`src/rtl/seq_alu.sv`:
```
// seq_alu -- sequential ALU with a valid/ready request and result handshake.
//
// Single-cycle operations complete one cycle after acceptance. MUL, MULHU,
// DIVU and REMU run on an iterative unit that spends XLEN cycles in BUSY:
// shift-add for multiply, restoring division for divide. The iterative unit
// is only built when the macro SEQ_ALU_MULDIV_EN is defined. Without it,
// op codes 1100-1111 behave like any unlisted code and return 0.
//
// Ports:
//   clk        clock; all state changes on the rising edge
//   rst        synchronous, active-high reset
//   in_valid   request valid
//   in_ready   block can accept a request (IDLE only)
//   op         4-bit operation code
//   src1/src2  XLEN-bit operands, captured on acceptance
//   out_valid  result valid (DONE only)
//   out_ready  consumer accepts the result
//   result     registered XLEN-bit result
//   Z          registered flag, set when result is all zeros
module seq_alu #(
  parameter int XLEN = 32,
  parameter int SHW  = $clog2(XLEN)
) (
  input  logic            clk,
  input  logic            rst,
  input  logic            in_valid,
  output logic            in_ready,
  input  logic [3:0]      op,
  input  logic [XLEN-1:0] src1,
  input  logic [XLEN-1:0] src2,
  output logic            out_valid,
  input  logic            out_ready,
  output logic [XLEN-1:0] result,
  output logic            Z
);

  localparam logic [1:0] IDLE = 2'b00;
  localparam logic [1:0] BUSY = 2'b01;
  localparam logic [1:0] DONE = 2'b10;

  logic [1:0]      state_r;
  logic [XLEN-1:0] alu_s;
  logic            mc_s;

  // Ready drops while reset is held so no request is seen during reset.
  assign in_ready  = (state_r == IDLE) && !rst;
  assign out_valid = (state_r == DONE);

  // Single-cycle operations, evaluated on the live inputs at acceptance.
  always_comb begin
    alu_s = '0;
    case (op)
      4'b0000: alu_s = src1 + src2;
      4'b0001: alu_s = src1 - src2;
      4'b0010: alu_s = src1 & src2;
      4'b0011: alu_s = src1 | src2;
      4'b0100: alu_s = {{(XLEN-1){1'b0}}, ($signed(src1) < $signed(src2))};
      4'b0101: alu_s = {{(XLEN-1){1'b0}}, (src1 < src2)};
      4'b0110: alu_s = src1 ^ src2;
      4'b1000: alu_s = src1 << src2[SHW-1:0];
      4'b1001: alu_s = $unsigned($signed(src1) >>> src2[SHW-1:0]);
      4'b1010: alu_s = src1 >> src2[SHW-1:0];
      default: alu_s = '0;
    endcase
  end

`ifdef SEQ_ALU_MULDIV_EN
  // Iterative unit state. acc_r is the running high half (multiply) or the
  // partial remainder (divide); lo_r is the shifting multiplier or the
  // dividend being turned into the quotient; b_r holds src2.
  logic [SHW-1:0]  cnt_r;
  logic [XLEN-1:0] acc_r;
  logic [XLEN-1:0] lo_r;
  logic [XLEN-1:0] b_r;
  logic [1:0]      op_r;
  logic [XLEN:0]   sum_s;
  logic [XLEN:0]   shifted_s;
  logic [XLEN:0]   trial_s;
  logic [XLEN-1:0] acc_n_s;
  logic [XLEN-1:0] lo_n_s;
  logic [XLEN-1:0] step_res_s;

  // Multi-cycle ops are the 11xx codes.
  always_comb begin
    mc_s = (op[3:2] == 2'b11);
  end

  // One iteration step; op_r[1] selects divide, op_r[0] selects the upper
  // register (MULHU high half, REMU remainder) as the final result.
  // A zero divisor never makes the trial negative, so the quotient fills
  // with ones and the remainder ends up equal to the dividend.
  always_comb begin
    sum_s     = {1'b0, acc_r} + (lo_r[0] ? {1'b0, b_r} : {(XLEN+1){1'b0}});
    shifted_s = {acc_r, lo_r[XLEN-1]};
    trial_s   = shifted_s - {1'b0, b_r};
    if (op_r[1]) begin
      acc_n_s = trial_s[XLEN] ? shifted_s[XLEN-1:0] : trial_s[XLEN-1:0];
      lo_n_s  = {lo_r[XLEN-2:0], ~trial_s[XLEN]};
    end else begin
      acc_n_s = sum_s[XLEN:1];
      lo_n_s  = {sum_s[0], lo_r[XLEN-1:1]};
    end
    step_res_s = op_r[0] ? acc_n_s : lo_n_s;
  end
`else
  // No iterative unit: every request completes in a single cycle.
  always_comb begin
    mc_s = 1'b0;
  end
`endif

  // Control FSM and registered outputs.
  always_ff @(posedge clk) begin
    if (rst) begin
      state_r <= IDLE;
      result  <= '0;
      Z       <= 1'b1;
`ifdef SEQ_ALU_MULDIV_EN
      cnt_r   <= '0;
      acc_r   <= '0;
      lo_r    <= '0;
      b_r     <= '0;
      op_r    <= 2'b00;
`endif
    end else begin
      case (state_r)
        IDLE: begin
          if (in_valid) begin
            if (mc_s) begin
              state_r <= BUSY;
`ifdef SEQ_ALU_MULDIV_EN
              cnt_r   <= '0;
              acc_r   <= '0;
              lo_r    <= src1;
              b_r     <= src2;
              op_r    <= op[1:0];
`endif
            end else begin
              state_r <= DONE;
              result  <= alu_s;
              Z       <= (alu_s == '0);
            end
          end
        end
`ifdef SEQ_ALU_MULDIV_EN
        BUSY: begin
          acc_r <= acc_n_s;
          lo_r  <= lo_n_s;
          cnt_r <= cnt_r + SHW'(1);
          if (cnt_r == SHW'(XLEN-1)) begin
            state_r <= DONE;
            result  <= step_res_s;
            Z       <= (step_res_s == '0);
          end
        end
`endif
        DONE: begin
          if (out_ready) begin
            state_r <= IDLE;
          end
        end
        default: state_r <= IDLE;
      endcase
    end
  end

endmodule

```
`config.mk`:
```
export PLATFORM = asap7
export DESIGN_NAME = seq_alu
export DESIGN_NICKNAME = d
export VERILOG_FILES = /design/src/rtl/seq_alu.sv
export SDC_FILE = /design/constraint.sdc
export NUM_CORES = 1
export LEC_CHECK = 0
export ABC_AREA = 1
export BUFFER_PORTS_ARGS = -buffer_cell BUFx4_ASAP7_75t_R
export CORE_MARGIN = 2
export CORE_UTILIZATION = 46
export CORNER = TC
export DETAILED_ROUTE_END_ITERATION = 8
export GPL_TIMING_DRIVEN = 0
export PLACE_DENSITY = 0.75
export SETUP_SLACK_MARGIN = 2.0
export SYNTH_ARGS = -nofsm -noshare
export SYNTH_HDL_FRONTEND = slang
export SYNTH_SLANG_ARGS = --single-unit
```
`constraint.sdc`:
```
# times in ps, capacitances in fF
create_clock -name clk -period 610 [get_ports clk]
set_clock_uncertainty 10 [all_clocks]
set_input_delay 91.5 -clock clk [delete_from_list [all_inputs] [get_ports clk]]
set_output_delay 91.5 -clock clk [all_outputs]
set_load 10 [all_outputs]
```
`asap7_excerpts/config.mk`:
```
# From asap7/config.mk (excerpt)
# The design's config.mk overrides what is set with ?=.
export DONT_USE_CELLS          = *x1p*_ASAP7* *xp*_ASAP7*
export DONT_USE_CELLS          += SDF* ICG*
export IO_PLACER_H             ?= M4
export IO_PLACER_V             ?= M5
export PLACE_DENSITY ?= 0.60
export MIN_ROUTING_LAYER       ?= M2
export MIN_CLK_ROUTING_LAYER   ?= M4
export MAX_ROUTING_LAYER       ?= M7
```
`asap7_excerpts/tech.lef`:
```
# From asap7/lef/asap7_tech_1x_201209.lef (excerpt)
LAYER M2
  TYPE ROUTING ;
  DIRECTION HORIZONTAL ;
  WIDTH 0.018 ;
  PITCH 0.045 0.036 ;
END M2
LAYER M3
  TYPE ROUTING ;
  DIRECTION VERTICAL ;
  PITCH 0.036 ;
  WIDTH 0.018 ;
END M3
LAYER M4
  TYPE ROUTING ;
  DIRECTION HORIZONTAL ;
  PITCH 0.048 ;
  WIDTH 0.024 ;
END M4
LAYER M5
  TYPE ROUTING ;
  DIRECTION VERTICAL ;
  PITCH 0.048 ;
  WIDTH 0.024 ;
END M5
LAYER M6
  TYPE ROUTING ;
  DIRECTION HORIZONTAL ;
  PITCH 0.064 ;
  WIDTH 0.032 ;
END M6
LAYER M7
  TYPE ROUTING ;
  DIRECTION VERTICAL ;
  PITCH 0.064 ;
  WIDTH 0.032 ;
  TYPE ROUTING ;
  DIRECTION VERTICAL ;
END M7
# From asap7/lef/asap7sc7p5t_28_R_1x_220121a.lef (excerpt)
SITE asap7sc7p5t
  CLASS CORE ;
  SIZE 0.054 BY 0.270 ;
END asap7sc7p5t
```
`asap7_excerpts/setRC.tcl`:
```
# From asap7/setRC.tcl (excerpt)
# kohm/um and fF/um, for estimates until the routed wires are extracted.
set_layer_rc -layer M2 -resistance 4.62311E-02 -capacitance 1.84542E-01
set_layer_rc -layer M3 -resistance 3.63251E-02 -capacitance 1.53955E-01
set_layer_rc -layer M4 -resistance 2.03083E-02 -capacitance 1.89434E-01
set_layer_rc -layer M5 -resistance 1.93005E-02 -capacitance 1.71593E-01
set_layer_rc -layer M6 -resistance 1.18619E-02 -capacitance 1.76146E-01
set_layer_rc -layer M7 -resistance 1.25311E-02 -capacitance 1.47030E-01
set_wire_rc -signal -resistance 3.23151E-02 -capacitance 1.73323E-01
set_wire_rc -clock -resistance 5.13971E-02 -capacitance 1.44549E-01
```
`asap7_excerpts/cells.lib`:
```
/* An excerpt, not the whole library; the values are those that the flow read. It holds, for a
   selection of cell families, the type with the most instances after synthesis of run 1. It also
   covers part of the worst setup path after layout of run 1. Some of that path's arcs have their
   delay table, with only the index points near the path's slews and loads. Further tables are
   examples, with their first few index points only. All files have the units and conditions of the
   first. Everything else is left out. */
/* asap7/lib/NLDM/asap7sc7p5t_AO_RVT_TT_nldm_211120.lib.gz */
library (asap7sc7p5t_AO_RVT_TT_nldm_211120) {
  delay_model : table_lookup;
  capacitive_load_unit (1,ff);
  leakage_power_unit : "1pW";
  time_unit : "1ps";
  voltage_unit : "1V";
  input_threshold_pct_fall : 50;
  input_threshold_pct_rise : 50;
  nom_temperature : 25;
  nom_voltage : 0.7;
  output_threshold_pct_fall : 50;
  output_threshold_pct_rise : 50;
  slew_lower_threshold_pct_fall : 10;
  slew_lower_threshold_pct_rise : 10;
  slew_upper_threshold_pct_fall : 90;
  slew_upper_threshold_pct_rise : 90;
  operating_conditions (PVT_0P7V_25C) {
    process : 1;
    temperature : 25;
    voltage : 0.7;
  }
  lu_table_template (delay_template_7x7_x1) {
    variable_1 : input_net_transition;
    variable_2 : total_output_net_capacitance;
  }
  power_lut_template (power_template_7x7_x1) {
    variable_1 : input_transition_time;
    variable_2 : total_output_net_capacitance;
  }
  cell (AOI21x1_ASAP7_75t_R) {
    area : 0.11664;
    leakage_power () {
      value : 126.959;
    }
    pin (Y) {
      direction : output;
      function : "(!A1 * !B) + (!A2 * !B)";
      timing () {
        related_pin : "A2";
        timing_sense : negative_unate;
        timing_type : combinational;
        cell_fall (delay_template_7x7_x1) {
          index_1 ("20, 40, 80");
          index_2 ("1.44, 2.88, 5.76");
          values ( \
            "13.3614, 17.7008, 25.9404", \
            "16.7794, 21.8327, 30.7354", \
            "21.5903, 27.9274, 38.5339" \
          );
        }
      }
      internal_power () {
        related_pin : "B";
        when : "(!A1 * !A2)";
        rise_power (power_template_7x7_x1) {
          index_1 ("5, 10, 20");
          index_2 ("0.36, 0.72");
          values ( \
            "0.253657, 0.257604", \
            "0.247912, 0.252821", \
            "0.24765, 0.247589" \
          );
        }
      }
    }
    pin (A1) {
      direction : input;
      capacitance : 1.11252;
    }
    pin (A2) {
      direction : input;
      capacitance : 0.963289;
    }
    pin (B) {
      direction : input;
      capacitance : 1.13437;
    }
  }
}
/* asap7/lib/NLDM/asap7sc7p5t_INVBUF_RVT_TT_nldm_220122.lib.gz */
library (asap7sc7p5t_INVBUF_RVT_TT_nldm_211120) {
  cell (INVx1_ASAP7_75t_R) {
    area : 0.04374;
    leakage_power () {
      value : 51.1588;
    }
    pin (Y) {
      direction : output;
      function : "!A";
    }
    pin (A) {
      direction : input;
      capacitance : 0.619928;
    }
  }
}
/* asap7/lib/NLDM/asap7sc7p5t_OA_RVT_TT_nldm_211120.lib.gz */
library (asap7sc7p5t_OA_RVT_TT_nldm_211120) {
  lu_table_template (delay_template_7x7_x1) {
    variable_1 : input_net_transition;
    variable_2 : total_output_net_capacitance;
  }
  cell (OAI21x1_ASAP7_75t_R) {
    area : 0.11664;
    leakage_power () {
      value : 140.085;
    }
    pin (Y) {
      direction : output;
      function : "(!A1 * !A2) + (!B)";
      timing () {
        related_pin : "A1";
        timing_sense : negative_unate;
        timing_type : combinational;
        cell_fall (delay_template_7x7_x1) {
          index_1 ("20, 40, 80");
          index_2 ("0.72, 1.44");
          values ( \
            "10.4612, 12.9974", \
            "12.9795, 16.0822", \
            "16.2554, 20.3794" \
          );
        }
      }
    }
    pin (A1) {
      direction : input;
      capacitance : 1.1124;
    }
    pin (A2) {
      direction : input;
      capacitance : 0.952497;
    }
    pin (B) {
      direction : input;
      capacitance : 1.25069;
    }
  }
}
/* asap7/lib/NLDM/asap7sc7p5t_SIMPLE_RVT_TT_nldm_211120.lib.gz */
library (asap7sc7p5t_SIMPLE_RVT_TT_nldm_211120) {
  lu_table_template (delay_template_7x7_x1) {
    variable_1 : input_net_transition;
    variable_2 : total_output_net_capacitance;
  }
  cell (AND2x4_ASAP7_75t_R) {
    area : 0.1458;
    pin (Y) {
      direction : output;
      function : "(A * B)";
      timing () {
        related_pin : "B";
        timing_sense : positive_unate;
        timing_type : combinational;
        cell_rise (delay_template_7x7_x1) {
          index_1 ("20, 40");
          index_2 ("2.88, 5.76, 11.52");
          values ( \
            "23.3771, 26.9482, 33.2286", \
            "28.2726, 31.9331, 38.3142" \
          );
        }
      }
    }
    pin (A) {
      direction : input;
      capacitance : 1.02282;
    }
    pin (B) {
      direction : input;
      capacitance : 0.986417;
    }
  }
  cell (NAND2x1_ASAP7_75t_R) {
    area : 0.08748;
    leakage_power () {
      value : 91.2355;
    }
    pin (Y) {
      direction : output;
      function : "(!A) + (!B)";
    }
    pin (A) {
      direction : input;
      capacitance : 0.990183;
    }
    pin (B) {
      direction : input;
      capacitance : 0.990331;
    }
  }
  cell (NAND2x2_ASAP7_75t_R) {
    area : 0.1458;
    pin (Y) {
      direction : output;
      function : "(!A) + (!B)";
      timing () {
        related_pin : "B";
        timing_sense : negative_unate;
        timing_type : combinational;
        cell_rise (delay_template_7x7_x1) {
          index_1 ("40, 80, 160");
          index_2 ("2.88, 5.76, 11.52");
          values ( \
            "22.6464, 30.0821, 42.0118", \
            "30.8978, 40.9095, 56.0028", \
            "42.5444, 56.2274, 77.4247" \
          );
        }
      }
    }
    pin (A) {
      direction : input;
      capacitance : 1.92205;
    }
    pin (B) {
      direction : input;
      capacitance : 2.03952;
    }
  }
  cell (NOR2x1_ASAP7_75t_R) {
    area : 0.08748;
    leakage_power () {
      value : 82.0628;
    }
    pin (Y) {
      direction : output;
      function : "(!A * !B)";
      timing () {
        related_pin : "A";
        timing_sense : negative_unate;
        timing_type : combinational;
        cell_rise (delay_template_7x7_x1) {
          index_1 ("5, 10");
          index_2 ("0.72, 1.44");
          values ( \
            "9.49606, 12.3667", \
            "11.0345, 13.9278" \
          );
        }
      }
    }
    pin (A) {
      direction : input;
      capacitance : 1.00136;
    }
    pin (B) {
      direction : input;
      capacitance : 1.01718;
    }
  }
}
```
Use of the excerpt's cells after synthesis of run 1
Cells by type
  NAND2x1: number 349, area 30.531 um^2
  AOI21x1: number 278, area 32.426 um^2
  OAI21x1: number 268, area 31.260 um^2
  INVx1: number 257, area 11.241 um^2
  NOR2x1: number 246, area 21.520 um^2
  NAND2x2: number 18, area 2.624 um^2
  AND2x4: number 2, area 0.292 um^2
  types not in the excerpt (37): number 676, area 80.175 um^2
  total: number 2094, area 210.069 um^2

Worst setup path after layout of run 1, arc by arc
Loads are pin plus wire capacitance. Wire resistance can move a delay away from a plain table lookup.
Launch
  path type: input -> register
  arrival at the input port: 91.5 ps
Arcs
  BUFx3: pins A to Y, edges fall to fall, input wire delay 0.1 ps, input slew 0.2 ps, fanout 5, load capacitance 6.13 fF, cell delay 21.2 ps
  NAND2x1: pins A to Y, edges fall to rise, input wire delay 0.4 ps, input slew 18.9 ps, fanout 4, load capacitance 4.59 fF, cell delay 30.8 ps
  INVx1: pins A to Y, edges rise to fall, input wire delay 0.4 ps, input slew 48.7 ps, fanout 3, load capacitance 3.77 fF, cell delay 29.7 ps
  FAx1: pins CI to CON, edges fall to rise, input wire delay 0.2 ps, input slew 36.7 ps, fanout 2, load capacitance 1.73 fF, cell delay 36.8 ps
  INVx1: pins A to Y, edges rise to fall, input wire delay 0.1 ps, input slew 52.3 ps, fanout 1, load capacitance 0.97 fF, cell delay 16.3 ps
  NAND2x1: pins A to Y, edges fall to rise, input wire delay 0.0 ps, input slew 18.1 ps, fanout 3, load capacitance 3.20 fF, cell delay 25.0 ps
  AOI21x1: pins A2 to Y, edges rise to fall, input wire delay 0.4 ps, input slew 35.9 ps, fanout 4, load capacitance 4.69 fF, cell delay 26.4 ps
  NOR2x1: pins B to Y, edges fall to rise, input wire delay 0.4 ps, input slew 37.7 ps, fanout 2, load capacitance 2.24 fF, cell delay 23.8 ps
  OAI21x1: pins A2 to Y, edges rise to fall, input wire delay 0.2 ps, input slew 30.3 ps, fanout 4, load capacitance 5.89 fF, cell delay 28.1 ps
  NAND2x2: pins B to Y, edges fall to rise, input wire delay 1.9 ps, input slew 45.1 ps, fanout 2, load capacitance 3.84 fF, cell delay 25.8 ps
  AND2x4: pins B to Y, edges rise to rise, input wire delay 1.3 ps, input slew 30.5 ps, fanout 1, load capacitance 2.09 fF, cell delay 24.9 ps
  NOR2x2: pins B to Y, edges rise to fall, input wire delay 0.2 ps, input slew 10.3 ps, fanout 2, load capacitance 2.11 fF, cell delay 10.3 ps
  AND2x2: pins B to Y, edges fall to fall, input wire delay 0.3 ps, input slew 13.7 ps, fanout 1, load capacitance 1.07 fF, cell delay 21.3 ps
  NOR2x1: pins A to Y, edges fall to rise, input wire delay 0.1 ps, input slew 9.9 ps, fanout 1, load capacitance 1.05 fF, cell delay 12.3 ps
  NOR2x1: pins A to Y, edges rise to fall, input wire delay 0.1 ps, input slew 16.9 ps, fanout 2, load capacitance 2.69 fF, cell delay 19.3 ps
  NAND2x1: pins A to Y, edges fall to rise, input wire delay 0.5 ps, input slew 25.0 ps, fanout 1, load capacitance 1.06 fF, cell delay 18.7 ps
  NOR2x1: pins B to Y, edges rise to fall, input wire delay 0.1 ps, input slew 19.2 ps, fanout 1, load capacitance 1.43 fF, cell delay 14.5 ps
  NAND3x1: pins A to Y, edges fall to rise, input wire delay 0.1 ps, input slew 16.7 ps, fanout 1, load capacitance 1.53 fF, cell delay 17.2 ps
  OAI21x1: pins A1 to Y, edges rise to fall, input wire delay 0.2 ps, input slew 26.5 ps, fanout 1, load capacitance 0.61 fF, cell delay 10.9 ps
End of the path
  arrival: 511.6 ps
  data required time: 642.6 ps
  path slack: 131.0 ps

==> metrics, run 1 <==
Worst Hold Class register to register; Resized cells post-CTS 0; finished layout cell area 224.1 um2; clock latency on the worst-skew pair 48 ps; number of port buffers 75; parity-gate share of the synthesized area counting xor and xnor cells 0.03769; setup repair after global routing missed its margin no; synthesized-area fraction occupied by and/or/nand/nor cells 0.3869; aggregate negative setup slack 0 ps; RR Startpoint state_r[1]; via count 19080; maximum fanout along the worst path 5; required time of the worst setup path 643 ps; GPL Wtd Cong 0.7013; via/cell ratio 8.179; synth-to-layout area growth 6.677%; crit path time final 479.0 ps; post-layout utilization of the core 0.5001; share of synthesized cell area in full adder, half adder and majority cells 0.003193; worst voltage drop across the vdd grid 0.003134 V; number of endpoints failing setup at the final stage 0; final slew viol count 0; number of max-cap violations 0; die boundary height 25.37 um; CTS tree done; share of cells above drive strength 1 0.2159; total of fill cells in the finished design 2356; initial core utilization 0.4688; share of the cycle needed by the critical path after routing 0.7853; arrival time at the worst endpoint 512 ps; floorplan core area 448.1 um2; H-Tree Level Count 2; crit path launch type primary input; overall die width 25.37 um; fraction of registers with async set/reset 0; category of the most critical setup path primary input to register; worst slew margin relative to its limit 0.6769; syn nets 2168; final routed wire length divided by cell count 2.937 um; sum of net half-perimeters after detailed placement 6063 um; Total Routing Usage GR 0.1233; warnings from Yosys 1; netlist area before placement 210.1 um2; achievable frequency 2088 MHz; total routed wirelength 6851 um; worst-case register-to-register setup slack 285 ps; main combinational cell family by area after synthesis compound AO/OA/AOI/OAI gates; number of ports placed on the die boundary 107; synthesized netlist cell count 2094; CTS sink cnt 34; number of global-route vias before repair 16780; total grt overflow 0; pin count of the biggest net entering global routing 13; post-CTS setup repair buffer count 0; # diodes 0; Hold Crit Start result[4]; number of endpoints with negative hold slack in the final report 0; Mapped Avg Cell Area 0.1003 um2; Starting DRT DRC Count 300; number of different library cells in the post-synthesis netlist 44; standard-cell row count 78; total clock buffers created by CTS 5; endpoint of the worst hold-timing path result[4]; die outline area 643.6 um2; part of the Yosys area used for sequential elements 0.04720; DRC errors left 0; clock transition at the register clock pins on the worst setup and hold paths after CTS 16 ps; Hold-fix buffers, CTS 0; actual slew at the worst max-slew pin 103.4 ps; Cell Area, Placed 222.3 um2; number of nets in the finished design 2250; run status finished clean; P_leak 0.1791 uW; critical path endpoint category register; deepest clock path buffer count 2; dominant synthesized flop cell DFFHQNx1_ASAP7_75t_R; residual antenna-violating net count after detailed routing 0; path depth of the worst reg2reg path 11; end of the worst register-to-register path Z; first-pass GRT wire length 9844 um; number of synthesized register bits 34; post-synthesis compound-gate area fraction 0.4167; Root Driver BUFx8_ASAP7_75t_R; worst hold margin 50.60 ps; number of iterations in the first detailed-routing pass 4; power density normalized to cell area 2737 mW/mm2; number of instances on the worst hold path 1
[logic make-up (layout without fill, tap and decap cells)]
logic type / after synthesis / after routing
flip-flops: 34 / 34
buffers and inverters: 384 / 467
XOR/XNOR: 49 / 49
AND/OR/NAND/NOR: 849 / 849
AO/OA/AOI/OAI: 774 / 774
adder cells (fa/ha/maj): 4 / 4
[stage by stage]
stage	setup slack, ps	power [uW]	cells
final	131.0	613.3	2333
after global routing	118.3	629.4	2333
after CTS	136.3	607.3	2333
after detailed placement	83.79	521.7	2325
after global placement	86.85	517.5	2325
after floorplan	132.7	446.1	2094
[layout by cell type, fill, tap and decap left out, drive strengths merged]
master,n
INV,282
AO21,114
OR3,17
AOI211,14
AO32,2
NOR2,261
OAI22,5
AOI221,4
OR4,2
XNOR2,19
OA21,73
AOI22,9
OR2,11
FA,2
DFFHQN,34
AOI21,278
NAND3,44
OA211,3
AND3,28
NOR3,23
AO22,3
XOR2,30
AND2,93
BUF,185
MAJ,2
OAI21,268
AO221,1
NAND2,367
AND4,3
[metal layers]
metal,vias up,part of all wire,wire (um),GRT usage
M1,6999,-,-,-
M2,10220,0.31,2120,0.2614
M3,1664,0.49,3332,0.2568
M4,194,0.16,1122,0.04740
M5,4,0.040,273,0.03029
M6,0,0.00044,3,0
M7,-,0,0,0
[report_power, final]
part,total [uW],internal [uW],switching (uW)
logic,450,148,302
clock network,86.8,61.2,25.6
registers,76.1,73.6,2.44
total,613,283,330
[state kept, by name (all words and copies together), names as in the netlist]
name and count:
Z 1, state_r 1, result 32
[cells in the mapped netlist (10+ instances only)]
cell type               n  area share
NAND3x1_ASAP7_75t_R    44       0.034
BUFx6f_ASAP7_75t_R     18       0.012
NAND2x1_ASAP7_75t_R   349        0.15
AO21x1_ASAP7_75t_R    114       0.047
NOR2x1_ASAP7_75t_R    246        0.10
AOI21x1_ASAP7_75t_R   278        0.15
OR2x2_ASAP7_75t_R      11      0.0046
XNOR2x2_ASAP7_75t_R    18       0.014
NOR2x2_ASAP7_75t_R     15       0.010
AND2x2_ASAP7_75t_R     91       0.038
INVx1_ASAP7_75t_R     257       0.054
BUFx3_ASAP7_75t_R      25       0.010
BUFx2_ASAP7_75t_R      44       0.015
DFFHQNx1_ASAP7_75t_R   34       0.047
XOR2x2_ASAP7_75t_R     27       0.021
OA21x2_ASAP7_75t_R     73       0.035
OR3x1_ASAP7_75t_R      17      0.0071
INVx2_ASAP7_75t_R      17      0.0047
NAND2x2_ASAP7_75t_R    18       0.012
AND3x1_ASAP7_75t_R     28       0.012
AOI211x1_ASAP7_75t_R   14       0.012
BUFx4f_ASAP7_75t_R     10      0.0056
NOR3x1_ASAP7_75t_R     23       0.018
OAI21x1_ASAP7_75t_R   268        0.15
[final cells by class]
| type | instances | area, um2 | area share |
|---|---|---|---|
| Clock buffer | 7 | 1.750 | 0.007807 |
| Clock inverter | 1 | 0.07290 | 0.0003253 |
| Buffer | 103 | 9.929 | 0.04431 |
| Sequential cell | 34 | 9.914 | 0.04424 |
| Inverter | 281 | 12.83 | 0.05725 |
| Tap cell | 156 | 4.549 | 0.02030 |
| Multi-Input combinational cell | 1676 | 177.4 | 0.7916 |
| Timing Repair Buffer | 75 | 7.655 | 0.03416 |
[how the worst max path moves through the flow]
| stage | start | end | slack, ps |
|---|---|---|---|
| after detailed placement | src2[0] | Z | 84 |
| after floorplan | src2[0] | Z | 133 |
| after CTS | src2[0] | Z | 136 |
| after global placement | src2[0] | Z | 87 |
| final | src2[0] | Z | 131 |
| after global routing | src2[0] | Z | 118 |
[critical path, cell delays in order]
cell and delay [ps]:
BUFx3_ASAP7_75t_R 21, NAND2x1_ASAP7_75t_R 31, INVx1_ASAP7_75t_R 30, FAx1_ASAP7_75t_R 37, INVx1_ASAP7_75t_R 16, NAND2x1_ASAP7_75t_R 25, AOI21x1_ASAP7_75t_R 26, NOR2x1_ASAP7_75t_R 24
OAI21x1_ASAP7_75t_R 28, NAND2x2_ASAP7_75t_R 26, AND2x4_ASAP7_75t_R 25, NOR2x2_ASAP7_75t_R 10, AND2x2_ASAP7_75t_R 21, NOR2x1_ASAP7_75t_R 12, NOR2x1_ASAP7_75t_R 19, NAND2x1_ASAP7_75t_R 19
NOR2x1_ASAP7_75t_R 14, NAND3x1_ASAP7_75t_R 17, OAI21x1_ASAP7_75t_R 11
No activity file was read; power rests on OpenSTA's default activity.
==> inputs of run 2 (changes only) <==
==> constraint.sdc (replaced) <==
# times in ps, capacitances in fF
create_clock -name clk -period 465 [get_ports clk]
set_clock_uncertainty 10 [all_clocks]
set_input_delay 69.75 -clock clk [delete_from_list [all_inputs] [get_ports clk]]
set_output_delay 69.75 -clock clk [all_outputs]
set_load 10 [all_outputs]
==> run 2 against run 1 <==
Compared with the run above:
- non-clock buffer count stayed put
- via count is 0.85% higher
- global-route usage stayed put
- final area hardly changed
- critical path depth stayed put
- power is 31% higher
- setup slack worse by 110 ps
- final cell count stayed put
- count of clock-buffer cells in the layout stayed put
- sequential share of layout area hardly changed
- highest routed layer unchanged
==> metrics, run 2 (same netlist as run 1, synthesis figures left out) <==
run status finished clean (unchanged); DRC errors left 0 (unchanged); deepest clock path buffer count 2 (unchanged); most flop-heavy register result (unchanged); commonest cells after routing, fill and taps aside NAND2x1_ASAP7_75t_R, AOI21x1_ASAP7_75t_R, OAI21x1_ASAP7_75t_R, INVx1_ASAP7_75t_R, NOR2x1_ASAP7_75t_R (unchanged); Root Driver BUFx8_ASAP7_75t_R (unchanged); relative contribution of the clock network to total power 0.141 (was 0.142); actual slew at the worst max-slew pin 104.3 ps (was 103.4 ps); required time of the worst setup path 498 ps (was 643 ps); via/cell ratio 8.249 (was 8.179); post-CTS setup repair buffer count 0 (unchanged); CTS tree done (unchanged); Starting DRT DRC Count 315 (was 300); initial core utilization 0.4688 (unchanged); crit path time final 448.8 ps; Net Switching 433.1 uW (was 329.9 uW); critical path endpoint category register (unchanged); total of fill cells in the finished design 2355 (was 2356); first-pass GRT wire length 9844 um (unchanged); Worst Hold Class primary input to register (was register to register); setup repair after global routing missed its margin no (unchanged); clock latency on the worst-skew pair 48 ps (about the same); number of max-cap violations 0 (unchanged); number of nets in the finished design 2250 (unchanged); P_leak 0.1792 uW (was 0.1791 uW); CTS sink cnt 34 (unchanged); clock transition at the register clock pins on the worst setup and hold paths after CTS 16 ps (about the same); most common cell after layout, fill and taps aside NAND2x1_ASAP7_75t_R (unchanged); post-layout utilization of the core 0.5002 (was 0.5001); # diodes 0 (unchanged); maximum fanout along the worst path 5 (unchanged); total routed wirelength 6862 um (was 6851 um); number of endpoints failing setup at the final stage 0 (unchanged); critical path launch point src2[0] (unchanged); final routed wire length divided by cell count 2.941 um (was 2.937 um); worst slew margin relative to its limit 0.6740 (was 0.6769); number of non-filler instances in the completed layout 2333 (unchanged); number of global-route vias before repair 16780 (unchanged); final slew viol count 0 (unchanged); standard-cell row count 78 (unchanged); Hold Crit Start out_ready (was result[4]); switching part of the total power 0.5382 (was 0.5380); category of the most critical setup path primary input to register (unchanged); share of cells above drive strength 1 0.2164 (was 0.2159); RR Startpoint state_r[1] (unchanged); number of iterations in the first detailed-routing pass 4 (unchanged); number of instances on the worst hold path 3 (was 1); total clock buffers created by CTS 5 (unchanged); sum of net half-perimeters after detailed placement 6063 um (unchanged); via count 19240 (was 19080); arrival time at the worst endpoint 481 ps (was 512 ps); pin count of the biggest net entering global routing 13 (unchanged); worst voltage drop across the vdd grid 0.004111 V (was 0.003134 V); combinational cell fraction of total power 0.735 (was 0.734); die boundary height 25.37 um (unchanged); number of endpoints with negative hold slack in the final report 0 (unchanged); total grt overflow 0 (unchanged); registers with the most flip-flops result (32), Z (1), state_r (1) (unchanged); Total Routing Usage GR 0.1233 (unchanged); number of placed instances with taps included 2325 (unchanged); path depth of the worst reg2reg path 11 (unchanged); Pint 371.4 uW (was 283.1 uW); GPL Wtd Cong 0.7013 (unchanged); die outline area 643.6 um2 (unchanged); overall die width 25.37 um (unchanged); number of ports placed on the die boundary 107 (unchanged); Largest register FFs 32 (unchanged); sequential group share of total power 0.124 (about the same); H-Tree Level Count 2 (unchanged); crit path launch type primary input (unchanged); share of the cycle needed by the critical path after routing 0.9652; synth-to-layout area growth 6.684% (was 6.677%); floorplan core area 448.1 um2 (unchanged); achievable frequency 2228 MHz; number of port buffers 75 (unchanged); residual antenna-violating net count after detailed routing 0 (unchanged); power density normalized to cell area 3591 mW/mm2 (was 2737 mW/mm2)
-- run 2: changes by cell type in the layout (fill, tap and decap cells not counted) --
cell               previous run  this run
INVx1_ASAP7_75t_R           257       256
INVx2_ASAP7_75t_R            17        18
-- run 2: worst paths after layout --
path,end,slack (ps)
max,Z,16
min,state_r[1],48
max reg2reg,Z,140
min reg2reg,result[4],51
-- run 2: power groups by stage --
stage                     clock network (uW)  logic, uW  registers (uW)
final                                    114        591            99.8
after global routing                     118        608             100
after global placement                     0        577             102
after floorplan                            0        483             102
after CTS                                114        582            99.9
after detailed placement                   0        582             103
-- run 2: final cells by class --
type	count	area, um2	share of cell area
Inverter	281	12.85	0.05732
Sequential cell	34	9.914	0.04424
Clock buffer	7	1.750	0.007807
Multi-Input combinational cell	1676	177.4	0.7916
Clock inverter	1	0.07290	0.0003253
Buffer	103	9.929	0.04430
Timing Repair Buffer	75	7.655	0.03416
Tap cell	156	4.549	0.02030
-- run 2: per-layer routing --
layer	track usage	routed length, um	up-vias
M1	-	-	6998
M2	0.2614	2121	10270
M3	0.2568	3334	1767
M4	0.04740	1121	203
M5	0.03029	278	4
M6	0	6	0
M7	0	0	-
-- run 2: critical path: stages --
cell	delay (ps)
BUFx3_ASAP7_75t_R	21
NAND2x1_ASAP7_75t_R	33
INVx2_ASAP7_75t_R	23
FAx1_ASAP7_75t_R	34
INVx1_ASAP7_75t_R	16
NAND2x1_ASAP7_75t_R	25
AOI21x1_ASAP7_75t_R	26
NOR2x1_ASAP7_75t_R	24
OAI21x1_ASAP7_75t_R	28
NAND2x2_ASAP7_75t_R	26
AND2x4_ASAP7_75t_R	25
NOR2x2_ASAP7_75t_R	10
AND2x2_ASAP7_75t_R	21
NOR2x1_ASAP7_75t_R	12
NOR2x1_ASAP7_75t_R	19
NAND2x1_ASAP7_75t_R	19
NOR2x1_ASAP7_75t_R	14
NAND3x1_ASAP7_75t_R	17
OAI21x1_ASAP7_75t_R	11
-- run 2: what timing repair did --
item	in CTS	in global routing
setup endpoints to repair	0	1
gates resized for setup	0	1
hold buffers	0	0
-- run 2: metrics by stage --
step | setup slack (ps) | hold slack (ps) | TNS (ps) | area, um2 | total power [uW]
after global routing | 3.056 | 46.60 | 0 | 224.1 | 825.6
final | 16.18 | 48.18 | 0 | 224.1 | 804.7
after floorplan | 9.424 | 46.84 | 0 | 210.1 | 585.2
after CTS | 13.02 | 47.16 | 0 | 224.1 | 796.6
after detailed placement | -39.46 | 50.19 | -78.08 | 222.3 | 684.3
after global placement | -36.40 | 48.99 | -62.41 | 222.3 | 678.8
